**src/rtl/pipeline_pkg.sv**
```systemverilog
// Shared types and constants for the pipeline hazard controller.
package pipeline_pkg;

  typedef enum logic [1:0] {
    IDLE  = 2'b00,
    WAIT  = 2'b01,
    ERROR = 2'b10
  } mem_state_t;

  localparam logic [1:0] FWD_RF = 2'b00;
  localparam logic [1:0] FWD_W  = 2'b01;
  localparam logic [1:0] FWD_M  = 2'b10;

  localparam logic [1:0] RESULT_LOAD = 2'b01;

endpackage

```
**src/rtl/forward_unit.sv**
```systemverilog
// Operand forwarding select for one execute-stage source register.
module forward_unit
  import pipeline_pkg::*;
#(
  parameter int REGISTER_ADDRESS_WIDTH = 5
) (
  input  logic [REGISTER_ADDRESS_WIDTH-1:0] RsE_i,
  input  logic [REGISTER_ADDRESS_WIDTH-1:0] RdM_i,
  input  logic [REGISTER_ADDRESS_WIDTH-1:0] RdW_i,
  input  logic                              RegWriteM_i,
  input  logic                              RegWriteW_i,
  output logic [1:0]                        Forward_o
);

  logic w_hit_m;
  logic w_hit_w;

  // x0 is hardwired zero, so a write to it must never be forwarded
  assign w_hit_m = RegWriteM_i && (RdM_i != '0) && (RdM_i == RsE_i);
  assign w_hit_w = RegWriteW_i && (RdW_i != '0) && (RdW_i == RsE_i);

  always_comb begin
    Forward_o = FWD_RF;
    if (w_hit_m)      Forward_o = FWD_M;
    else if (w_hit_w) Forward_o = FWD_W;
  end

endmodule

```
**src/rtl/hazard_ctrl.sv**
```systemverilog
// Pipeline hazard controller: forwarding, load-use stall, branch flush and
// a memory-wait FSM with watchdog that freezes the whole pipeline.
module hazard_ctrl
  import pipeline_pkg::*;
#(
  parameter int REGISTER_ADDRESS_WIDTH = 5,
  parameter int MAX_WAIT               = 16,
  parameter int CNT_WIDTH              = 5
) (
  input  logic                              clk_i,
  input  logic                              rst_i,
  input  logic [REGISTER_ADDRESS_WIDTH-1:0] Rs1D_i,
  input  logic [REGISTER_ADDRESS_WIDTH-1:0] Rs2D_i,
  input  logic [REGISTER_ADDRESS_WIDTH-1:0] Rs1E_i,
  input  logic [REGISTER_ADDRESS_WIDTH-1:0] Rs2E_i,
  input  logic [REGISTER_ADDRESS_WIDTH-1:0] RdE_i,
  input  logic [REGISTER_ADDRESS_WIDTH-1:0] RdM_i,
  input  logic [REGISTER_ADDRESS_WIDTH-1:0] RdW_i,
  input  logic                              RegWriteM_i,
  input  logic                              RegWriteW_i,
  input  logic [1:0]                        ResultSrcE_i,
  input  logic                              PCSrcE_i,
  input  logic                              MemReqM_i,
  input  logic                              MemReadyM_i,
  output logic                              EnF_o,
  output logic                              EnD_o,
  output logic                              EnE_o,
  output logic                              EnM_o,
  output logic                              ClrD_o,
  output logic                              ClrE_o,
  output logic                              ClrW_o,
  output logic [1:0]                        ForwardAE_o,
  output logic [1:0]                        ForwardBE_o,
  output logic                              MemTimeout_o,
  output logic [CNT_WIDTH-1:0]              WaitCount_o
);

  mem_state_t           r_state;
  mem_state_t           w_state_nxt;
  logic [CNT_WIDTH-1:0] r_count;
  logic [CNT_WIDTH-1:0] w_count_nxt;
  logic                 w_lduse;
  logic                 w_memstall;

  forward_unit #(.REGISTER_ADDRESS_WIDTH(REGISTER_ADDRESS_WIDTH)) u_fwd_a (
    .RsE_i       (Rs1E_i),
    .RdM_i       (RdM_i),
    .RdW_i       (RdW_i),
    .RegWriteM_i (RegWriteM_i),
    .RegWriteW_i (RegWriteW_i),
    .Forward_o   (ForwardAE_o)
  );

  forward_unit #(.REGISTER_ADDRESS_WIDTH(REGISTER_ADDRESS_WIDTH)) u_fwd_b (
    .RsE_i       (Rs2E_i),
    .RdM_i       (RdM_i),
    .RdW_i       (RdW_i),
    .RegWriteM_i (RegWriteM_i),
    .RegWriteW_i (RegWriteW_i),
    .Forward_o   (ForwardBE_o)
  );

  assign w_lduse = (ResultSrcE_i == RESULT_LOAD) && (RdE_i != '0) &&
                   ((RdE_i == Rs1D_i) || (RdE_i == Rs2D_i));

  assign w_memstall = ((r_state == IDLE) && MemReqM_i && !MemReadyM_i) ||
                      (r_state == WAIT) || (r_state == ERROR);

  always_ff @(posedge clk_i or posedge rst_i) begin
    if (rst_i) begin
      r_state <= IDLE;
      r_count <= '0;
    end else begin
      r_state <= w_state_nxt;
      r_count <= w_count_nxt;
    end
  end

  always_comb begin
    w_state_nxt = r_state;
    w_count_nxt = r_count;
    case (r_state)
      IDLE: begin
        if (MemReqM_i && !MemReadyM_i) begin
          w_state_nxt = WAIT;
          w_count_nxt = CNT_WIDTH'(1);
        end
      end
      WAIT: begin
        // a dropped request is treated like ready so the FSM cannot get stuck
        if (MemReadyM_i || !MemReqM_i) begin
          w_state_nxt = IDLE;
          w_count_nxt = '0;
        end else begin
          w_count_nxt = r_count + CNT_WIDTH'(1);
          if (r_count == CNT_WIDTH'(MAX_WAIT - 1)) w_state_nxt = ERROR;
        end
      end
      ERROR: begin
        w_state_nxt = ERROR;
      end
      default: begin
        w_state_nxt = IDLE;
        w_count_nxt = '0;
      end
    endcase
  end

  // clr wins over en inside the stage registers, so a freeze keeps D/E clears low
  always_comb begin
    EnF_o  = 1'b1;
    EnD_o  = 1'b1;
    EnE_o  = 1'b1;
    EnM_o  = 1'b1;
    ClrD_o = 1'b0;
    ClrE_o = 1'b0;
    ClrW_o = 1'b0;
    if (w_memstall) begin
      EnF_o  = 1'b0;
      EnD_o  = 1'b0;
      EnE_o  = 1'b0;
      EnM_o  = 1'b0;
      ClrW_o = 1'b1;
    end else if (PCSrcE_i) begin
      ClrD_o = 1'b1;
      ClrE_o = 1'b1;
    end else if (w_lduse) begin
      EnF_o  = 1'b0;
      EnD_o  = 1'b0;
      ClrE_o = 1'b1;
    end
  end

  assign MemTimeout_o = (r_state == ERROR);
  assign WaitCount_o  = r_count;

endmodule

```
**config.mk**
```make
export PLATFORM = ihp-sg13g2
export DESIGN_NAME = hazard_ctrl
export DESIGN_NICKNAME = d
export VERILOG_FILES = /design/src/rtl/pipeline_pkg.sv /design/src/rtl/forward_unit.sv /design/src/rtl/hazard_ctrl.sv
export SDC_FILE = /design/constraint.sdc
export NUM_CORES = 1
export LEC_CHECK = 0
export BUFFER_PORTS_ARGS = -buffer_cell sg13g2_buf_2
export CAP_MARGIN = 20
export CORE_MARGIN = 30
export CORE_UTILIZATION = 28
export CTS_BUF_LIST = sg13g2_buf_8
export DETAILED_ROUTE_END_ITERATION = 8
export HOLD_SLACK_MARGIN = 0.15
export SLEW_MARGIN = 20
export SYNTH_ARGS = -nofsm -noshare
export SYNTH_HDL_FRONTEND = slang
export SYNTH_SLANG_ARGS = --single-unit
```
**constraint.sdc**
```tcl
create_clock -name clk_i -period 1 [get_ports clk_i]
set_input_delay 0.05 -clock clk_i [delete_from_list [all_inputs] [get_ports clk_i]]
set_output_delay 0.05 -clock clk_i [all_outputs]
set_load 0.01 [all_outputs]
```
Word-level counts from Yosys, hierarchy flattened
Cells that the tools add are included.
- input bits: 44
- register bits: 7
- logic and storage cells: 60
- output and inout bits: 17
- bitwise logic cells: 1
- equal/unequal tests: 12
- mux-type cells: 21
- reduce and logical (&&, ||, !) cells: 23
- $add $sub $neg: 1
- operator list (operator ; count):
    $eq A5 B5 Y1 ; 6
    $pmux W5 S3 ; 1
    $reduce_bool A5 Y1 ; 3
    $mux W1 ; 12
    $logic_and A1 B1 Y1 ; 11
    $mux W2 ; 5
    $mux W5 ; 2
    $pmux W2 S3 ; 1
    $add A5 B1 Y5 const B ; 1
    $eq A5 B4 Y1 const B ; 1
    $eq A2 B1 Y1 const B ; 2
    $logic_or A1 B1 Y1 ; 4
    $reduce_and A2 Y1 ; 2
    $ne A3 B1 Y1 const B ; 1
    $eq A2 B2 Y1 const B ; 1
    $logic_not A1 Y1 ; 2
    $logic_not A2 Y1 ; 1
    $ne A2 B1 Y1 const B ; 1
    $not A1 Y1 ; 1

Depth between registers and ports, before layout
Gate-level depths: netlist (run 1).
- depth after elaboration: 6
- mapped depth: 6
- gate-level depth less buffers: 6

Modules after synthesis
A second synthesis (run 1) with hierarchy kept.
- cells, all modules: 107
- area, all modules: 1467.8 um^2
- modules (own cells, without submodules) (module ; times used ; seq. area each (um^2) ; cells each ; area each (um^2)):
    hazard_ctrl ; 1 ; 342.9 ; 65 ; 938.0
    forward_unit ; 2 ; 0.0 ; 21 ; 264.9

Worst setup path after synthesis (run 1)
Ideal clock, no wire load.
- kind: reg-to-output
- start: reg r_state[0]
- end: out ClrE_o
- arrival time: 727 ps
- path slack: 223 ps
- path buffers: 0
- cell stages (with the launch flop): 6
- required time: 950 ps
- cell sequence: dfrbpq_1 -> nor3_1 -> a21oi_2 -> inv_1 -> and2_1 -> or2_1
- cells in the longest elaborated chain, start to end: 6
- elaborated cells on any way between the ends: 8
- classes of those cells: eq/ne: 2; mux: 1; reduce/logical: 5
- RTL lines (item ; line ; text):
    start: declaration ; hazard_ctrl.sv:38 ; mem_state_t r_state;
    start signal: assignment ; hazard_ctrl.sv:74 ; r_state <= w_state_nxt;
    $logic_not A2 Y1 ; hazard_ctrl.sv:66 ; assign w_memstall = ((r_state == IDLE) && MemReqM_i && !MemReadyM_i) ||
    $logic_and A1 B1 Y1 (2 in a row) ; hazard_ctrl.sv:66 ;
    $logic_or A1 B1 Y1 ; hazard_ctrl.sv:66 ;
    $logic_or A1 B1 Y1 * ; hazard_ctrl.sv:67 ; (r_state == WAIT) || (r_state == ERROR);
    $mux W1 * ; hazard_ctrl.sv:118 ; if (w_memstall) begin
    end: declaration ; hazard_ctrl.sv:30 ; output logic ClrE_o,
Every way passes the cells marked *; elsewhere a longest branch is shown, timed or not.

Worst setup path in the final report (run 1)
Ends and elaborated chain as after synthesis.

==> results of run 1 <==
[metrics by stage]
stage | power (uW) | instances | area [um2] | utilization | setup slack, ns
4_1_cts | 944 | 159 | 1970 | 0.415 | 0.0330
3_3_place_gp | 627 | 155 | 1890 | 0.399 | 0.148
5_1_grt | 980 | 159 | 1970 | 0.417 | -0.00220
3_5_place_dp | 634 | 155 | 1890 | 0.399 | 0.114
2_1_floorplan | 511 | 99 | 1380 | - | 0.223
6_report | 940 | 159 | 1970 | 0.417 | 0.0686
[registers in the layout (all words and copies together), names as in the netlist]
| signal | flops |
|---|---|
| WaitCount_o | 5 |
| r_state | 2 |
[cells in the mapped netlist, types with 2 or more instances]
cell | count | area, um2
sg13g2_xor2_1 | 26 | 377
sg13g2_buf_1 | 4 | 29.0
sg13g2_dfrbpq_1 | 7 | 343
sg13g2_nor4_1 | 7 | 76.2
sg13g2_xnor2_1 | 6 | 87.1
sg13g2_o21ai_1 | 8 | 72.6
sg13g2_inv_1 | 4 | 21.8
sg13g2_nand2_1 | 4 | 29.0
sg13g2_and2_1 | 2 | 18.1
sg13g2_nand3_1 | 5 | 45.4
sg13g2_nor2b_1 | 2 | 18.1
sg13g2_or4_1 | 4 | 58.1
sg13g2_nor3_1 | 3 | 27.2
sg13g2_a21oi_1 | 2 | 18.1
sg13g2_nor2_1 | 5 | 36.3
[worst max-delay path, delay by kind of cell (launching register included)]
family          cells  cell delay [ns]
simple gates        3             0.27
compound gates      1             0.10
flops               1             0.23
buf+inv             2             0.16
[layer usage]
metal | global-route usage | up-vias | wire length (um)
Metal4 | 0 | 0 | 31
Metal5 | 0 | - | 0
Metal2 | 0.0921 | 404 | 2630
Metal3 | 0.0605 | 8 | 2090
Metal1 | - | 463 | -
[power groups by stage]
stage	combinational, uW	sequential (uW)	clock, uW
6_report	226	408	306
5_1_grt	244	409	327
4_1_cts	225	407	311
3_5_place_dp	224	410	0
3_3_place_gp	217	410	0
2_1_floorplan	101	409	0
[timing repair]
item / 4_1_cts / 5_1_grt
hold endpoints to repair: 0 / 0
resized for setup: 0 / 1
setup endpoints to repair: 0 / 1
[cell families after synthesis]
group	Yosys count
AOI/OAI and AO/OA	13
xor gates and xnor gates	32
buffers and inverters	8
DFF	7
and+or+nand+nor	39
[worst max-delay path by stage]
stage | start | endpoint | slack, ns | cells past startpoint
CTS | r_state[0] | ClrE_o | 0.03 | 5
global route | r_state[0] | ClrE_o | -0.002 | 5
finish | r_state[0] | ClrE_o | 0.07 | 6
detailed placement | RdM_i[0] | ForwardBE_o[0] | 0.11 | 6
floorplan | r_state[0] | ClrE_o | 0.22 | 5
global placement | RdM_i[0] | ForwardAE_o[0] | 0.15 | 6
[area by class of cell]
cell class	instances	share of cell area
Multi-Input combinational cell	84	0.501
Clock inverter	1	0.00276
Sequential cell	7	0.174
Inverter	4	0.0110
Timing Repair Buffer	60	0.276
Clock buffer	3	0.0358
==> load_flow_metrics.sql, run 1 <==
INSERT INTO impl_metrics (metric_group, metric, value, unit) VALUES
('finish', 'seqCellArea', '343', 'um2'),
('timing', 'final.setup_skew', '0.00207', 'ns'),
('route', 'drt-vias-per-instance', '5.50', ''),
('route', 'first_iter_violations', '32', ''),
('worst_setup_path', 'setup.worst_path.end_class', 'output port', ''),
('worst_setup_path', 'worstPathCellList', 'nor3_2 > a21oi_2 > inv_1 > and2_1 > or2_1 > buf_2', ''),
('finish', 'ant_cells', '0', ''),
('clocking', 'clock-root-buffer', 'sg13g2_buf_8', ''),
('placement', 'number_of_port_buffers', '60', ''),
('synthesis', 'synth_warnings', '1', ''),
('timing', 'fmax', '1.07', 'GHz'),
('timing', 'rsz0062_at_grt', 'true', ''),
('timing', 'hold_viol_final', '0', ''),
('status', 'outcome', 'finished, final reports clean', ''),
('grt', 'first_global_vias', '943', ''),
('synthesis', 'syn_area_per_cell', '13.9', 'um2'),
('hold_path', 'hold_path.class', 'in -> reg', ''),
('worst_setup_path', 'cpMaxStageDelayCell', 'sg13g2_dfrbpq_1', ''),
('clocking', 'tritoncts', 'built', ''),
('power', 'power.net_switching', '204', 'uW'),
('worst_setup_path', 'crit_path_max_incr_delay', '0.23', 'ns'),
('placement', 'globalplace.congestion', '0.581', ''),
('timing', 'fin_worst_hold_slack', '0.175', 'ns'),
('finish', 'layout-drive-gt1-share', '0.428', ''),
('finish', 'total_area_of_multi_input_combinational_cells', '989', 'um2'),
('power', 'power_frac_comb', '0.240', ''),
('route', 'firstDrtPassIters', '2', ''),
('synthesis', 'synthCells', '99', ''),
('synthesis', 'synth_comb_area_leader', 'XOR/XNOR gates', ''),
('power', 'clockPowerShare', '0.326', ''),
('synthesis', 'area_fraction_in_compound_gates_after_synthesis', '0.0936', ''),
('clocking', 'postCtsSetupBuffers', '0', ''),
('timing', 'max_slew.worst_pin.slew', '0.225', 'ns'),
('finish', 'filler_cells_inserted', '315', ''),
('finish', 'growth_of_design_area_from_synthesis_to_finish', '43.5', '%'),
('synthesis', 'synth_xor_area_frac', '0.338', ''),
('finish', 'layout_commonest_cell', 'sg13g2_buf_2', ''),
('synthesis', 'synth.area.mux_share', '0', ''),
('floorplanning', 'num_tap_cells', '0', ''),
('job', 'cap_violations', '0', ''),
('hold_path', 'worst_hold_startpoint', 'MemReadyM_i', ''),
('worst_setup_path', 'regToRegEndpoint', 'WaitCount_o[4]', ''),
('clocking', 'cts_buffers', '3', ''),
('floorplanning', 'ioPinCount', '61', ''),
('placement', 'detailed_place_hpwl', '4.30', 'mm'),
('power', 'p_per_area', '476', 'nW/um2'),
('timing', 'finalMaxSlewViolations', '0', ''),
('synthesis', 'ys.flop_type', 'sg13g2_dfrbpq_1', ''),
('route', 'ant_nets', '0', ''),
('timing', 'report.final.setup_viol', '0', ''),
('grt', 'grt_util_all_layers', '0.0373', ''),
('worst_setup_path', 'setup.reg_to_reg.worst_slack', '0.19', 'ns'),
('synthesis', 'synth_simple_gate_area_frac', '0.282', ''),
('floorplanning', 'placement_rows', '18', ''),
('floorplanning', 'dieHeight', '130', 'um'),
('worst_setup_path', 'worstSetupPathType', 'reg -> out', ''),
('floorplanning', 'coreArea', '4740', 'um2'),
('floorplanning', 'die_x', '130', 'um'),
('grt', 'global_route_wire_length_before_repair', '6.85', 'mm'),
('clocking', 'post_cts_hold_buffer_count', '0', ''),
('clocking', 'worstSkewPairLatency', '0.12', 'ns'),
('timing', 'number_of_max_fanout_violations_in_the_final_report', '0', ''),
('hold_path', 'hold_depth', '4', ''),
('worst_setup_path', 'cp.required', '0.95', 'ns'),
('power', 'p_leak', '0.182', 'uW'),
('clocking', 'cts-htree-levels', '1', ''),
('power', 'internal_power', '736', 'uW'),
('power', 'peak_ir_drop_on_the_vdd_network', '4040', 'uV'),
('synthesis', 'synth_register_bits', '7', ''),
('route', 'detailroute.via_count', '875', ''),
('finish', 'final_cell_mix', '60 x sg13g2_buf_2, 26 x sg13g2_xor2_1, 8 x sg13g2_o21ai_1, 7 x sg13g2_dfrbpq_1, 7 x sg13g2_nor4_1', '');
Power figures use the tool's default switching activity.
==> run 2: changes to the inputs <==
--- a/config.mk
+++ b/config.mk
@@ -11,6 +11,7 @@
 export CORE_UTILIZATION = 28
 export CTS_BUF_LIST = sg13g2_buf_8
 export DETAILED_ROUTE_END_ITERATION = 8
+export GPL_TIMING_DRIVEN = 0
 export HOLD_SLACK_MARGIN = 0.15
 export SLEW_MARGIN = 20
 export SYNTH_ARGS = -nofsm -noshare
==> run 2 against run 1 <==
  * First-iteration DRC count up 13%
  * Clock power about the same
  * Routed wire length down 0.78%
  * Clock skew shrank 0.0014 ns
  * Fmax decreased by 0.84%
  * Via count shrank 1.5%
  * Global-route usage barely moved
  * Core utilization up 1.1 points
  * Setup slack worse by 0.0079 ns
  * Critical path depth up 2
  * Largest power group unchanged
==> load_flow_metrics.sql, run 2 (synthesis gave the netlist of run 1 again) <==
INSERT INTO impl_metrics (metric_group, metric, value, unit) VALUES
('clocking', 'clk_pin_slew', '0.02', 'ns'),
('finish', 'growth_of_design_area_from_synthesis_to_finish', '47.2', '%'),
('timing', 'period_share', '0.939', ''),
('finish', 'ant_cells', '0', ''),
('job', 'cap_violations', '0', ''),
('route', 'firstDrtPassIters', '4', ''),
('power', 'power', '940', 'uW'),
('finish', 'finalCoreUtilization', '0.428', ''),
('power', 'clockPowerShare', '0.325', ''),
('power', 'power.sequential.fraction', '0.434', ''),
('worst_setup_path', 'cp_top_family', 'simple AND/OR/NAND/NOR gates', ''),
('timing', 'final.setup_skew', '0.000636', 'ns'),
('timing', 'fmax', '1.06', 'GHz'),
('floorplanning', 'coreArea', '4740', 'um2'),
('power', 'peak_ir_drop_on_the_vdd_network', '5000', 'uV'),
('floorplanning', 'die_x', '130', 'um'),
('worst_setup_path', 'cp_num_buf_inv', '3', ''),
('hold_path', 'hold_path.class', 'in -> reg', ''),
('finish', 'final_cell_mix', '60 x sg13g2_buf_2, 26 x sg13g2_xor2_1, 8 x sg13g2_o21ai_1, 6 x sg13g2_xnor2_1, 6 x sg13g2_nor4_1', ''),
('route', 'metal4_wirelength', '16', 'um'),
('grt', 'global_route_wire_length_before_repair', '6.82', 'mm'),
('timing', 'max_slew.worst_pin.slew', '0.199', 'ns'),
('power', 'p_per_area', '464', 'nW/um2'),
('route', 'wl_metal2', '2.67', 'mm'),
('grt', 'grt_max_degree', '9', ''),
('worst_setup_path', 'start_kind', 'input port', ''),
('worst_setup_path', 'crit-reg2reg-launch', 'WaitCount_o[0]', ''),
('route', 'drt-vias-per-instance', '5.26', ''),
('route', 'drc', '0', ''),
('route', 'ant_nets', '0', ''),
('clocking', 'clkSinkCount', '7', ''),
('floorplanning', 'num_tap_cells', '0', ''),
('worst_setup_path', 'worst-path-max-fanout', '3', ''),
('power', 'power_frac_comb', '0.241', ''),
('worst_setup_path', 'cpMaxStageDelayCell', 'sg13g2_nor4_2', ''),
('finish', 'layout-drive-gt1-share', '0.433', ''),
('power', 'p_leak', '0.179', 'uW'),
('route', 'routed_wl', '4.72', 'mm'),
('worst_setup_path', 'crit_path_max_incr_delay', '0.14', 'ns'),
('placement', 'detailed_place_hpwl', '4.30', 'mm'),
('clocking', 'clock-root-buffer', 'sg13g2_buf_8', ''),
('floorplanning', 'ioPinCount', '61', ''),
('placement', 'number_of_port_buffers', '60', ''),
('floorplanning', 'placement_rows', '18', ''),
('floorplanning', 'dieHeight', '130', 'um'),
('timing', 'slew_headroom', '0.921', ''),
('hold_path', 'worst_hold_startpoint', 'MemReadyM_i', ''),
('status', 'outcome', 'finished, final reports clean', ''),
('grt', 'grt_antenna_before_repair', '0', ''),
('timing', 'number_of_max_fanout_violations_in_the_final_report', '0', ''),
('route', 'highest-signal-layer', 'Metal4', ''),
('finish', 'finalNetCount', '209', ''),
('finish', 'finish.instance_area', '2020', 'um2'),
('floorplanning', 'initial_utilization', '0.290', ''),
('power', 'power.net_switching', '200', 'uW'),
('grt', 'globalRoute.totalOverflow', '0', ''),
('timing', 'hold_viol_final', '0', ''),
('worst_setup_path', 'setup.worst_path.end_class', 'output port', ''),
('grt', 'grt_util_all_layers', '0.0370', ''),
('grt', 'first_global_vias', '931', ''),
('floorplanning', 'dieArea', '16900', 'um2'),
('power', 'internal_power', '740', 'uW'),
('clocking', 'cts-htree-levels', '1', ''),
('timing', 'report.final.setup_viol', '0', ''),
('timing', 'timing.setup.tns', '0', 'ns'),
('finish', 'layout_commonest_cell', 'sg13g2_buf_2', ''),
('clocking', 'clock_tree.buffer_depth', '2', ''),
('route', 'first_iter_violations', '36', ''),
('power', 'switching_share', '0.213', ''),
('clocking', 'cts_buffers', '3', ''),
('finish', 'largest_register_ffs', '5', ''),
('clocking', 'worstSkewPairLatency', '0.12', 'ns'),
('timing', 'layout_min_cycle_time', '0.939', 'ns'),
('route', 'detailroute.wirelength.metal3', '2.03', 'mm'),
('worst_setup_path', 'path_common_cell', 'sg13g2_buf_2', ''),
('worst_setup_path', 'worst-endpoint-arrival', '0.89', 'ns'),
('worst_setup_path', 'worstSetupPathType', 'in -> out', ''),
('timing', 'finalMaxSlewViolations', '0', ''),
('worst_setup_path', 'worstPathCellList', 'buf_2 > xor2_1 > nor3_1 > a22oi_1 > buf_1 > nor4_2 > or2_1 > buf_2', ''),
('worst_setup_path', 'cp.required', '0.95', 'ns'),
('route', 'wl_per_cell', '28.8', 'um'),
('worst_setup_path', 'critical_path.startpoint', 'RdE_i[4]', ''),
('placement', 'globalplace.congestion', '0.587', ''),
('route', 'detailroute.via_count', '862', ''),
('placement', 'dpl-instance-area', '1920', 'um2'),
('clocking', 'tritoncts', 'built', '');
==> run 2: metal layers <==
layer,up-vias,GRT usage
Metal4,0,0
Metal3,8,0.0587
Metal1,473,-
Metal2,381,0.0934
Metal5,-,0
==> run 2: power by group through the flow <==
stage / clock [uW] / sequential (uW) / combinational, uW
CTS: 311 / 407 / 226
detailed placement: 0 / 410 / 225
global placement: 0 / 409 / 218
floorplan: 0 / 409 / 101
finish: 305 / 408 / 226
global route: 323 / 411 / 247
==> run 2: tightest hold or removal path, cell delays in order <==
cell             delay (ns)
sg13g2_buf_2           0.06
sg13g2_nor2b_2         0.04
sg13g2_nand2b_2        0.06
sg13g2_a21oi_1         0.04
==> run 2: final timing paths <==
path                       depth (start not counted)             end  slack, ns
max                                                8          ClrE_o       0.06
min                                                4      r_state[0]       0.16
max reg2reg                                        4  WaitCount_o[4]       0.22
min reg2reg                                        1      r_state[0]       0.32
max in group asynchronous                          2  WaitCount_o[3]       0.70
min in group asynchronous                          2      r_state[1]       0.28
==> run 2: cell type report <==
cell class	instances	area, um2
buffer	4	29.0
fill	312	2710
sequential	7	347
clock buffer	3	70.8
timing repair buffer	61	552
clock inverter	1	5.44
multi-input combinational	84	1000
inverter	4	21.8
==> run 2: timing repair <==
action	CTS	global route
hold buffers	0	0
endpoints found under the setup margin	0	1
setup buffers	0	1
gates resized for setup	0	4
hold endpoints to repair	0	0
==> run 2: per-stage QoR <==
stage                     instances  hold WS, ns  worst slack [ns]
after floorplan                  99        0.177             0.223
after global placement          159        0.282             0.123
after detailed placement        159        0.285            0.0711
after CTS                       163        0.156           0.00982
after global routing            164        0.186           -0.0179
final                           164        0.164            0.0607
==> run 3: changes to the inputs <==
--- a/config.mk
+++ b/config.mk
@@ -13,6 +13,7 @@
 export DETAILED_ROUTE_END_ITERATION = 8
 export GPL_TIMING_DRIVEN = 0
 export HOLD_SLACK_MARGIN = 0.15
+export SETUP_SLACK_MARGIN = 0.1
 export SLEW_MARGIN = 20
 export SYNTH_ARGS = -nofsm -noshare
 export SYNTH_HDL_FRONTEND = slang
==> run 3 against run 2 <==
  * Via count up 2.9%
  * Critical path depth down 3
  * Routed wire length up 3.6%
  * Fmax up 2.6%
  * Clock power about the same
  * Die area unchanged
  * Sequential share of layout area down 1.1 points
  * Highest routed layer unchanged
  * First-iteration DRC count up 19%
  * Worst hold slack better by 0.011 ns
  * Cell area up 6.9%
==> load_flow_metrics.sql, run 3 (synthesis gave the netlist of run 1 again) <==
INSERT INTO impl_metrics (metric_group, metric, value, unit) VALUES
('finish', 'layout_commonest_cell', 'sg13g2_buf_2', ''),
('power', 'power.net_switching', '208', 'uW'),
('floorplanning', 'dieHeight', '130', 'um'),
('worst_setup_path', 'worstPathCellList', 'nor3_2 > a21oi_2 > nor4_2 > or2_1 > buf_2', ''),
('worst_setup_path', 'regToRegEndpoint', 'r_state[1]', ''),
('clocking', 'clock_tree.buffer_depth', '2', ''),
('timing', 'finalMaxSlewViolations', '0', ''),
('power', 'power_frac_comb', '0.259', ''),
('clocking', 'clk_pin_slew', '0.02', 'ns'),
('finish', 'final_cell_mix', '57 x sg13g2_buf_2, 26 x sg13g2_xor2_1, 9 x sg13g2_buf_1, 8 x sg13g2_o21ai_1, 6 x sg13g2_xnor2_1', ''),
('grt', 'global_route_wire_length_before_repair', '6.92', 'mm'),
('worst_setup_path', 'cp_num_buf_inv', '1', ''),
('clocking', 'clock-root-buffer', 'sg13g2_buf_8', ''),
('grt', 'grt_antenna_before_repair', '0', ''),
('timing', 'report.final.setup_viol', '0', ''),
('finish', 'growth_of_design_area_from_synthesis_to_finish', '57.4', '%'),
('worst_setup_path', 'setup.worst_path.end_class', 'output port', ''),
('clocking', 'cts_buffers', '3', ''),
('power', 'p_per_area', '446', 'nW/um2'),
('timing', 'period_share', '0.916', ''),
('power', 'peak_ir_drop_on_the_vdd_network', '5000', 'uV'),
('power', 'p_leak', '0.173', 'uW'),
('timing', 'final.setup.worst_slack', '0.0842', 'ns'),
('floorplanning', 'num_tap_cells', '0', ''),
('grt', 'first_global_vias', '932', ''),
('placement', 'number_of_port_buffers', '60', ''),
('finish', 'filler_cells_inserted', '301', ''),
('status', 'outcome', 'finished, final reports clean', ''),
('hold_path', 'hold_path.class', 'in -> reg', ''),
('timing', 'number_of_max_fanout_violations_in_the_final_report', '0', ''),
('clocking', 'cts-htree-levels', '1', ''),
('finish', 'ant_cells', '0', ''),
('worst_setup_path', 'rr_worst_depth', '3', ''),
('worst_setup_path', 'start_kind', 'flop', ''),
('worst_setup_path', 'critical_path.startpoint', 'r_state[1]', ''),
('grt', 'globalRoute.totalOverflow', '0', ''),
('route', 'wl_per_cell', '29.1', 'um'),
('route', 'first_iter_violations', '43', ''),
('placement', 'detailed_place_hpwl', '4.30', 'mm'),
('worst_setup_path', 'worstSetupPathDepth', '5', ''),
('floorplanning', 'initial_utilization', '0.290', ''),
('worst_setup_path', 'cp.required', '0.95', 'ns'),
('timing', 'rsz0062_at_grt', 'true', ''),
('placement', 'globalplace.congestion', '0.587', ''),
('route', 'routed_wl', '4.88', 'mm'),
('placement', 'dp_worst_setup_slack', '0.0711', 'ns'),
('worst_setup_path', 'cpMaxStageDelayCell', 'sg13g2_dfrbpq_2', ''),
('power', 'internal_power', '756', 'uW'),
('worst_setup_path', 'worst-path-max-fanout', '5', ''),
('finish', 'layout-drive-gt1-share', '0.464', ''),
('route', 'drc', '0', ''),
('clocking', 'worstSkewPairLatency', '0.12', 'ns'),
('finish', 'finalNonFillerCells', '168', ''),
('worst_setup_path', 'setup.reg_to_reg.worst_slack', '0.19', 'ns'),
('worst_setup_path', 'setup.worst_path.end', 'ClrE_o', ''),
('floorplanning', 'coreArea', '4740', 'um2'),
('grt', 'grt_max_degree', '9', ''),
('timing', 'max_slew.worst_pin.slew', '0.225', 'ns'),
('route', 'detailroute.via_count', '887', ''),
('timing', 'timing.setup.tns', '0', 'ns'),
('floorplanning', 'die_x', '130', 'um'),
('clocking', 'tritoncts', 'built', ''),
('worst_setup_path', 'worstSetupPathType', 'reg -> out', ''),
('clocking', 'clkSinkCount', '7', ''),
('worst_setup_path', 'cp_top_family', 'simple AND/OR/NAND/NOR gates', ''),
('power', 'clockPowerShare', '0.318', ''),
('finish', 'largest_register_ffs', '5', ''),
('timing', 'final.setup_skew', '0.000829', 'ns'),
('worst_setup_path', 'crit-reg2reg-launch', 'WaitCount_o[0]', ''),
('floorplanning', 'ioPinCount', '61', ''),
('timing', 'slew_headroom', '0.910', ''),
('route', 'ant_nets', '0', ''),
('finish', 'finalNetCount', '213', ''),
('worst_setup_path', 'worst-endpoint-arrival', '0.87', 'ns'),
('floorplanning', 'dieArea', '16900', 'um2'),
('timing', 'fmax', '1.09', 'GHz'),
('worst_setup_path', 'crit_path_max_incr_delay', '0.20', 'ns'),
('job', 'cap_violations', '0', ''),
('route', 'drt-vias-per-instance', '5.28', ''),
('floorplanning', 'placement_rows', '18', ''),
('timing', 'layout_min_cycle_time', '0.916', 'ns'),
('route', 'firstDrtPassIters', '4', ''),
('grt', 'grt_util_all_layers', '0.0376', ''),
('timing', 'hold_viol_final', '0', ''),
('placement', 'place_inst', '159', ''),
('timing', 'fin_worst_hold_slack', '0.175', 'ns'),
('power', 'switching_share', '0.216', ''),
('power', 'power.sequential.fraction', '0.423', '');
## run 3: worst reg2reg max path, stage delays in order (launching register included)
cell and delay (ns):
sg13g2_dfrbpq_1 0.25, sg13g2_nand4_1 0.15, sg13g2_nor2_1 0.15, sg13g2_a21o_1 0.14
## run 3: per-stage QoR
stage / total power [uW] / instance area, um2 / util
global placement: 627 / 1920 / 0.405
detailed placement: 635 / 1920 / 0.405
global route: 1000 / 2160 / 0.457
floorplan: 511 / 1380 / -
finish: 965 / 2160 / 0.457
CTS: 952 / 2030 / 0.430
## run 3: how the worst min path moves through the flow
stage / start / endpoint / cells past startpoint
3_3_place_gp: MemReadyM_i / r_state[0] / 4
6_report: MemReadyM_i / r_state[0] / 4
4_1_cts: MemReadyM_i / r_state[0] / 4
5_1_grt: MemReadyM_i / r_state[0] / 4
2_1_floorplan: PCSrcE_i / ClrD_o / 1
3_5_place_dp: MemReadyM_i / r_state[0] / 4
## run 3: metal layers
layer / global-route usage / wire length, um / up-vias
Metal1: - / - / 484
Metal2: 0.0955 / 2780 / 389
Metal3: 0.0589 / 2050 / 14
Metal4: 0 / 48 / 0
Metal5: 0 / 0 / -
## run 3: what timing repair did
item	4_1_cts	5_1_grt
gates resized for setup	5	10
hold buffers	0	0
setup endpoints to repair	3	5
setup buffers	0	5
pin swaps	7	13
## run 3: layout make-up
cell class                      count  area, um2  share of cell area
Clock buffer                        3       70.8              0.0327
Multi-Input combinational cell     84       1040               0.482
Buffer                              4       29.0              0.0134
Timing Repair Buffer               65        646               0.298
Inverter                            4       23.6              0.0109
Clock inverter                      1       5.44             0.00251
Sequential cell                     7        347               0.160
## run 3: power by group through the flow
| stage | combinational, uW | clock [uW] | sequential, uW |
|---|---|---|---|
| CTS | 233 | 311 | 408 |
| global route | 272 | 323 | 410 |
| floorplan | 101 | 0 | 409 |
| finish | 250 | 306 | 408 |
| detailed placement | 225 | 0 | 410 |
| global placement | 218 | 0 | 409 |
